File: config.mk
export PLATFORM = ihp-sg13g2
export DESIGN_NAME = pmem_sched
export DESIGN_NICKNAME = d
export VERILOG_FILES = /design/src/rtl/pmem_sched_pkg.sv /design/src/rtl/pmem_sched.sv
export SDC_FILE = /design/constraint.sdc
export NUM_CORES = 1
export LEC_CHECK = 0
export BUFFER_PORTS_ARGS = -buffer_cell sg13g2_buf_2
export CAP_MARGIN = 20
export CORE_AREA = 18 18 435 438
export DETAILED_ROUTE_END_ITERATION = 8
export DIE_AREA = 0 0 453 456
export GPL_ROUTABILITY_DRIVEN = 0
export PLACE_DENSITY = 0.39
export SYNTH_ARGS = -nofsm -noshare
export SYNTH_HDL_FRONTEND = slang
export SYNTH_SLANG_ARGS = --single-unit
export TNS_END_PERCENT = 1
File: constraint.sdc
create_clock -name clk -period 1.94 [get_ports clk]
set_input_delay 0 -clock clk [delete_from_list [all_inputs] [get_ports clk]]
set_output_delay 0 -clock clk [all_outputs]
set_load 0.01 [all_outputs]
File: src/rtl/pmem_sched_pkg.sv
// rtl/pmem_sched_pkg.sv - shared types for the physical-memory port scheduler
package pmem_sched_pkg;

  typedef logic [15:0]  lc3b_word;
  typedef logic [255:0] lc3b_block;

  typedef enum logic [1:0] {
    IDLE = 2'd0,
    L2   = 2'd1,
    PF   = 2'd2
  } pmem_sched_state_t;

endpackage

File: src/rtl/pmem_sched.sv
// rtl/pmem_sched.sv - arbitrates the pmem port between L2 demand and next-line prefetch
module pmem_sched
  import pmem_sched_pkg::*;
#(
  parameter int ADDR_W       = 16,
  parameter int BLOCK_W      = 256,
  parameter int OFFSET_W     = 5,
  parameter int STARVE_LIMIT = 8
) (
  input  logic               clk,
  input  logic               reset,
  input  logic               l2_read,
  input  logic               l2_write,
  input  logic [ADDR_W-1:0]  l2_address,
  input  logic [BLOCK_W-1:0] l2_wdata,
  output logic               l2_resp,
  output logic [BLOCK_W-1:0] l2_rdata,
  input  logic               pf_read,
  input  logic [ADDR_W-1:0]  pf_address,
  output logic               pf_resp,
  output logic [BLOCK_W-1:0] pf_rdata,
  output logic               pmem_read,
  output logic               pmem_write,
  output logic [ADDR_W-1:0]  pmem_address,
  output logic [BLOCK_W-1:0] pmem_wdata,
  input  logic               pmem_resp,
  input  logic [BLOCK_W-1:0] pmem_rdata
);

  localparam int CNT_W = $clog2(STARVE_LIMIT + 1);
  localparam logic [CNT_W-1:0] CNT_MAX = CNT_W'(STARVE_LIMIT);

  pmem_sched_state_t r_state;
  pmem_sched_state_t w_next;
  logic [CNT_W-1:0]  r_starve_cnt;
  logic              w_forced;
  logic              w_merge;

  assign w_forced = pf_read && (r_starve_cnt == CNT_MAX);
  // Only demand reads to the same block may ride on the prefetch transfer.
  assign w_merge  = l2_read && (l2_address[ADDR_W-1:OFFSET_W] == pf_address[ADDR_W-1:OFFSET_W]);

  always_ff @(posedge clk or negedge reset) begin
    if (!reset) begin
      r_state      <= IDLE;
      r_starve_cnt <= '0;
    end else begin
      r_state <= w_next;
      if (r_state == IDLE && w_next == PF) begin
        r_starve_cnt <= '0;
      end else if (pf_read && r_state != PF && r_starve_cnt != CNT_MAX) begin
        r_starve_cnt <= r_starve_cnt + CNT_W'(1);
      end
    end
  end

  always_comb begin
    w_next       = r_state;
    l2_resp      = 1'b0;
    l2_rdata     = '0;
    pf_resp      = 1'b0;
    pf_rdata     = '0;
    pmem_read    = 1'b0;
    pmem_write   = 1'b0;
    pmem_address = '0;
    pmem_wdata   = '0;
    case (r_state)
      IDLE: begin
        if (w_forced)                 w_next = PF;
        else if (l2_read || l2_write) w_next = L2;
        else if (pf_read)             w_next = PF;
      end
      L2: begin
        pmem_read    = l2_read;
        pmem_write   = l2_write;
        pmem_address = l2_address;
        pmem_wdata   = l2_wdata;
        l2_resp      = pmem_resp;
        l2_rdata     = pmem_rdata;
        if (pmem_resp) w_next = IDLE;
      end
      PF: begin
        pmem_read    = 1'b1;
        pmem_address = pf_address;
        pf_resp      = pmem_resp;
        pf_rdata     = pmem_rdata;
        if (w_merge) begin
          l2_resp  = pmem_resp;
          l2_rdata = pmem_rdata;
        end
        if (pmem_resp) w_next = IDLE;
      end
      default: w_next = IDLE;
    endcase
  end

endmodule

==> results.cfg, run 1 <==
[routing]
vias = 16700
drt_pre_antenna_iters = 4
via_per_inst = 5.61
wl_um = 175000
wl_per_cell_um = 59.0
drc = 0
ant_nets = 0
drt-initial-drc-count = 1224

[synth]
ys_ff_latch = 6
synth_cell_type_count = 25
synth_area_um2 = 13400
ys.flop_type = dfrbpq_1
synth_nets = 2070
avgSynthCellArea_um2 = 8.80
synth_warnings = 1
synth_cells = 1520
ys_seq_area_share_pct = 2.20

[setup_path]
worst_path_largest_cell_delay_ns = 0.27
startpoint_type = flip-flop
cpLargestDelayFamily = buffers and inverters
endpoint_kind = output pin
cp.buffers_inverters = 4
arrival_ns = 1.76
cpMostUsedCell = buf_2
crit_type = reg2out
cpMaxStageDelayCell = o21ai_1
crit_required_ns = 1.94
critPathMaxFanout = 8
crit_chain = nor2b_2, and3_1, nand4_1, buf_4, buf_2, buf_1, o21ai_1, buf_2
crit_path_start = r_state[1]
reg2reg_from = r_starve_cnt[0]

[sta]
setup_viol = 0
min_period_over_period_pct = 90.6
rsz0062_at_grt = false
worst_slew_pin_slew_ns = 0.320
hold_ws_ns = 0.125
fin_skew_ns = 0.000450
final_hold_viol_count = 0
tns_ns = 0
period_needed_ns = 1.76
max_freq_mhz = 569
drv_slew = 0
maxSlewHeadroom_pct = 87.2
drv_fanout = 0

[clocking]
insertion_delay_ns = 0.12
htree_levels = 1
cts_buffer_depth = 2
clock-sinks = 6
clock-root-buffer = buf_16
tritoncts = built
numCtsBuffers = 3
clk_pin_slew_ns = 0.02
hold_buffers = 0

[global_routing]
grt_max_degree = 9
grt_pass1_wl_um = 213000
grt_pass1_vias = 16400
grt_util_all_layers_pct = 10.3
antenna_found_initial = 19
overflow = 0

[floorplanning]
die_height_um = 456
core-area_um2 = 173000
taps = 0
start_util_pct = 7.72
io_pins = 1338
dieArea_um2 = 207000
fp-row-count = 110
die_w_um = 453

[placement]
dp_hpwl_um = 165000
port_buffers = 1337

[layout]
nets = 3517
drive_above_1_share_pct = 46.6
area_growth_pct = 95.3

[flow_run]
maxCapViolCount = 0

[power]
power_density_nw_per_um2 = 385
vdd_drop_max_v = 0.00691
total_leakage_power_nw = 9240

[status]
status = completed

[hold_path]
min_path_type = in2async
layer usage:
| metal | part of all wire (%) | track usage (%) | wire length, um | vias to the layer above |
|---|---|---|---|---|
| Metal1 | - | - | - | 7632 |
| Metal2 | 52 | 25.0 | 91200 | 8422 |
| Metal3 | 43 | 16.1 | 75900 | 589 |
| Metal4 | 4.5 | 1.09 | 7910 | 12 |
| Metal5 | 0.091 | 0.0197 | 160 | - |
path summary, 6_finish.rpt:
| path | endpoint | slack, ns | depth (start not counted) |
|---|---|---|---|
| setup / recovery | l2_resp | 0.18 | 8 |
| hold / removal | r_starve_cnt[2] | 0.13 | 1 |
| setup reg to reg | r_state[1] | 0.98 | 4 |
| hold reg to reg | r_state[0] | 0.31 | 1 |
| max in group asynchronous | r_starve_cnt[0] | 1.79 | 1 |
| min in group clk | r_starve_cnt[0] | 0.13 | 3 |
placed cells by master, fill, tap and decap left out:
cell,n
inv_1,17
buf_8,4
buf_1,218
xor2_1,10
nand4_1,3
buf_2,1364
antennanp,4
nor4_2,2
nand2_1,514
a21oi_1,2
a21o_1,1
and2_1,515
buf_16,3
o21ai_1,258
buf_4,8
a221oi_1,1
nor2b_1,3
nand2b_1,2
xnor2_1,4
nor4_1,1
a22oi_1,16
dfrbpq_1,6
nand3_1,2
and3_1,1
or2_1,2
nand3b_1,2
nor2_1,5
nor2b_2,1
cell usage after synthesis, types with 5 or more instances:
library cell | n | area, um2
nor2_1 | 5 | 36.3
xor2_1 | 10 | 145
nand2_1 | 514 | 3730
buf_8 | 26 | 613
a22oi_1 | 16 | 174
inv_1 | 17 | 92.5
o21ai_1 | 258 | 2340
buf_2 | 15 | 136
and2_1 | 515 | 4670
dfrbpq_1 | 6 | 294
buf_1 | 107 | 777
stage by stage:
stage / instance area (um2) / utilization (%) / power [mW] / std cells / worst slack (ns)
after floorplan: 13400 / - / 4.04 / 1520 / 0.860
after global placement: 25900 / 15.0 / 9.80 / 2957 / -0.334
after detailed placement: 26000 / 15.0 / 9.79 / 2961 / -0.368
after CTS: 26100 / 15.1 / 10.1 / 2965 / 0.0528
after global routing: 26100 / 15.1 / 10.8 / 2969 / 0.0126
final: 26100 / 15.1 / 10.1 / 2969 / 0.182
flip-flops by register name, summed over array words and instances (netlist names):
signal,count
r_starve_cnt,4
r_state,2
power by group:
| group | total (mW) | internal, mW | switching, mW |
|---|---|---|---|
| logic | 9.49 | 3.73 | 5.76 |
| clock network | 0.285 | 0.224 | 0.0516 |
| registers | 0.279 | 0.241 | 0.0379 |
cells by family (layout without fill, tap and decap cells):
kind of cell           count (synthesis)  in the layout  share of synthesized area [%]
XOR/XNOR                              14             14                           1.52
flip-flops                             6              6                           2.20
other                                  0              4                              0
buffers and inverters                169           1614                           12.5
AND/OR/NAND/NOR                     1053           1053                           64.6
AO/OA/AOI/OAI                        278            278                           19.1
timing repair:
item / 4_1_cts / 5_1_grt
setup buffers: 1 / 0
gates resized for setup: 1 / 1
endpoints found under the setup margin: 241 / 37
pin swaps: 1 / 0
cell type report:
| class | count | area, um2 |
|---|---|---|
| repair buffers | 1594 | 14200 |
| diodes | 4 | 21.8 |
| clock buffers | 3 | 136 |
| multi-input cells | 1345 | 11400 |
| flip-flops and latches | 6 | 294 |
| fillers | 13500 | 147000 |
| inverters | 17 | 92.5 |
(Power assumes the default switching activity.)
==> run 2, diff against run 1 <==
Settings changed: PLACE_DENSITY 0.39 to not set, PLACE_DENSITY_LB_ADDON set to 0.05.
==> results.cfg, run 2 (synthesized netlist as in run 1, its figures left out) <==
[status]
status = completed

[routing]
ant_nets = 0
drt-initial-drc-count = 844
wl_metal3_um = 57600
drc = 0
metal4_wirelength_um = 3900
via_per_inst = 5.17
wl_per_cell_um = 48.1
wl_um = 142000
top_layer = Metal5
vias = 15300
drt_pre_antenna_iters = 4
wirelength_metal2_um = 80900

[setup_path]
critPathMaxFanout = 8
worst_path_largest_cell_delay_ns = 0.21
endpoint_kind = output pin
cp.buffers_inverters = 4
crit_type = reg2out
crit_required_ns = 1.94
cpMostUsedCell = buf_1
cpMaxStageDelayCell = dfrbpq_1
startpoint_type = flip-flop
crit_chain = nor2b_1, and3_1, nand4_1, buf_4, buf_1, buf_1, o21ai_1, buf_2
cpLargestDelayFamily = buffers and inverters
arrival_ns = 1.69

[clocking]
htree_levels = 1
post-cts-setup-buffers = 0
cts_buffer_depth = 2
post_cts_resized = 0
tritoncts = built
clock-root-buffer = buf_16
numCtsBuffers = 3
hold_buffers = 0
clock-sinks = 6
clk_pin_slew_ns = 0.02
insertion_delay_ns = 0.12

[sta]
setup_viol = 0
fin_skew_ns = 0.000215
maxSlewHeadroom_pct = 74.6
drv_slew = 0
rsz0062_at_grt = false
max_freq_mhz = 591
tns_ns = 0
final_hold_viol_count = 0
drv_fanout = 0
min_period_over_period_pct = 87.2
worst_slew_pin_slew_ns = 0.637
period_needed_ns = 1.69

[layout]
largest_reg_flops = 4
layout_commonest_cell = buf_2
reg_top3 = r_starve_cnt x4, r_state x2
top_register = r_starve_cnt
drive_above_1_share_pct = 47.2
most-common-layout-cells = buf_2 (1372), and2_1 (515), nand2_1 (514)
n_fill_cell = 13500
nets = 3514
stdcell_count = 2963
area_growth_pct = 96.4

[power]
total_leakage_power_nw = 9240
power_density_nw_per_um2 = 377
vdd_drop_max_v = 0.00588

[global_routing]
grt_max_degree = 9
grt_util_all_layers_pct = 8.34
overflow = 0
grt_pass1_vias = 15700
grt_pass1_wl_um = 178000
antenna_found_initial = 2

[floorplanning]
core-area_um2 = 173000
die_height_um = 456
start_util_pct = 7.72
dieArea_um2 = 207000
fp-row-count = 110
taps = 0
io_pins = 1338
die_w_um = 453

[placement]
port_buffers = 1337
dp_hpwl_um = 133000
dp.cells = 2959

[hold_path]
min_path_type = in2async

[flow_run]
maxCapViolCount = 0
run 2: through the flow:
| step | power [mW] | setup WS, ns | instance area, um2 | hold WS (ns) | utilization, % |
|---|---|---|---|---|---|
| 2_1_floorplan | 4.04 | 0.860 | 13400 | 0.0707 | - |
| 3_3_place_gp | 9.91 | 0.116 | 26100 | 0.196 | 15.1 |
| 3_5_place_dp | 9.78 | 0.111 | 26100 | 0.196 | 15.1 |
| 4_1_cts | 10.1 | 0.104 | 26300 | 0.102 | 15.2 |
| 5_1_grt | 10.8 | 0.0336 | 26300 | 0.120 | 15.2 |
| 6_report | 9.91 | 0.249 | 26300 | 0.118 | 15.2 |
run 2: final timing paths:
| path | startpoint | endpoint | slack (ns) | cells after the start |
|---|---|---|---|---|
| worst min register to register | r_state[1] | r_state[0] | 0.30 | 1 |
| worst min-delay path | reset | r_starve_cnt[1] | 0.12 | 1 |
| min in group clk | pf_read | r_starve_cnt[0] | 0.12 | 3 |
| worst max register to register | r_starve_cnt[0] | r_state[1] | 0.97 | 4 |
| max in group asynchronous | reset | r_state[0] | 1.80 | 1 |
| worst max-delay path | r_state[1] | l2_rdata[63] | 0.25 | 8 |
run 2: routing by layer:
metal	global-route usage (%)	vias up
Metal1	-	7617
Metal2	21.7	7411
Metal3	12.1	293
Metal4	0.560	2
Metal5	0	-
run 2: cell type report:
| class | instances | area, um2 | area share [%] |
|---|---|---|---|
| sequential | 6 | 294 | 1.12 |
| inverter | 17 | 92.5 | 0.352 |
| clock buffer | 3 | 136 | 0.518 |
| antenna | 1 | 5.44 | 0.0207 |
| timing repair buffer | 1591 | 14300 | 54.5 |
| multi-input combinational | 1345 | 11400 | 43.5 |
run 2: power by group:
part,internal (mW),total (mW),switching [mW]
combinational,3.74,9.35,5.61
sequential,0.241,0.277,0.0361
clock,0.224,0.284,0.0512
total,4.21,9.91,5.69
==> run 3, diff against run 2 <==
Settings changed: RECOVER_POWER set to 50.
==> results.cfg, run 3 (synthesized netlist as in run 1, its figures left out) <==
[layout]
final_core_util_pct = 14.7
n_fill_cell = 13600
drive_above_1_share_pct = 34.2
layout_commonest_cell = buf_2
nets = 3514
stdcell_count = 2963
most-common-layout-cells = buf_2 (990), buf_1 (583), and2_1 (515)
largest_reg_flops = 4
top_register = r_starve_cnt
postLayoutCellArea_um2 = 25500
reg_top3 = r_starve_cnt x4, r_state x2
area_growth_pct = 90.7

[setup_path]
crit_type = reg2out
startpoint_type = flip-flop
reg2reg_depth = 4
critPathMaxFanout = 8
endpoint_kind = output pin
r2r_slack_ns = 0.77
crit_required_ns = 1.94
r2r_end = r_state[1]
arrival_ns = 1.67
reg2reg_from = r_starve_cnt[0]

[global_routing]
grt_util_all_layers_pct = 8.34
grt_max_degree = 9
antenna_found_initial = 4
grt_pass1_wl_um = 178000
grt_pass1_vias = 15700
overflow = 0

[clocking]
post-cts-setup-buffers = 0
clk_pin_slew_ns = 0.02
htree_levels = 1
clock-root-buffer = buf_16
clock-sinks = 6
hold_buffers = 0
post_cts_resized = 0
tritoncts = built
cts_buffer_depth = 2
insertion_delay_ns = 0.12
numCtsBuffers = 3

[floorplanning]
fp-row-count = 110
start_util_pct = 7.72
die_w_um = 453
dieArea_um2 = 207000
core-area_um2 = 173000
io_pins = 1338
die_height_um = 456
taps = 0

[placement]
port_buffers = 1337
dpl_cell_area_um2 = 26100
dp_hpwl_um = 133000
dp.cells = 2959

[sta]
drv_fanout = 0
tns_ns = 0
worst_slew_pin_slew_ns = 0.512
setup_viol = 0
min_period_over_period_pct = 86.2
max_freq_mhz = 598
drv_slew = 0
maxSlewHeadroom_pct = 79.6
final_hold_viol_count = 0
period_needed_ns = 1.67
rsz0062_at_grt = false
fin_skew_ns = 0.000220

[hold_path]
min_path_type = in2reg
min_delay_path_depth = 3
hp-start = pf_read
worstHoldEndpoint = r_starve_cnt[0]

[status]
status = completed

[routing]
via_per_inst = 5.24
ant_nets = 0
drt_pre_antenna_iters = 4
drt-initial-drc-count = 894
vias = 15500
wl_per_cell_um = 48.1
drc = 0
wl_um = 143000

[power]
total_leakage_power_nw = 9230
power_density_nw_per_um2 = 374
vdd_drop_max_v = 0.00586

[flow_run]
maxCapViolCount = 0
run 3: final cells by class:
cell class / count / area, um2 / share of cell area, %
Timing Repair Buffer: 1591 / 13600 / 53.2
Clock buffer: 3 / 136 / 0.533
Sequential cell: 6 / 294 / 1.15
Inverter: 17 / 92.5 / 0.363
Multi-Input combinational cell: 1345 / 11400 / 44.7
Antenna cell: 1 / 5.44 / 0.0213
run 3: per-layer routing:
layer | vias up | track usage, % | routed length (um)
Metal2 | 7552 | 21.7 | 79700
Metal5 | - | 0 | 79
Metal1 | 7615 | - | -
Metal3 | 349 | 12.1 | 57900
Metal4 | 6 | 0.560 | 4890
run 3: critical path: stages, from the launching register on:
cell	delay, ns
dfrbpq_1	0.21
nor2b_1	0.19
and3_1	0.16
nand4_1	0.16
buf_4	0.16
buf_1	0.19
buf_1	0.20
o21ai_1	0.15
buf_2	0.11
run 3: how the worst max path moves through the flow:
| stage | start | slack [ns] | endpoint |
|---|---|---|---|
| CTS | pf_address[10] | 0.10 | l2_rdata[63] |
| finish | r_state[1] | 0.27 | l2_rdata[63] |
| floorplan | r_state[1] | 0.86 | l2_rdata[100] |
| global route | r_state[0] | 0.04 | pmem_wdata[229] |
| detailed placement | pf_address[10] | 0.11 | l2_rdata[63] |
| global placement | pf_address[10] | 0.12 | l2_rdata[66] |
run 3: where the power goes:
part	switching (mW)	internal (mW)
logic	5.59	3.38
registers	0.0343	0.241
clock network	0.0512	0.224
run 3: per-stage QoR:
step                      power, mW  setup WS [ns]  hold WS [ns]
after floorplan                4.04          0.860        0.0707
after global placement         9.91          0.116         0.196
after detailed placement       9.78          0.111         0.196
after CTS                      10.1          0.104         0.102
after global routing           10.4         0.0431         0.122
final                          9.53          0.269         0.117
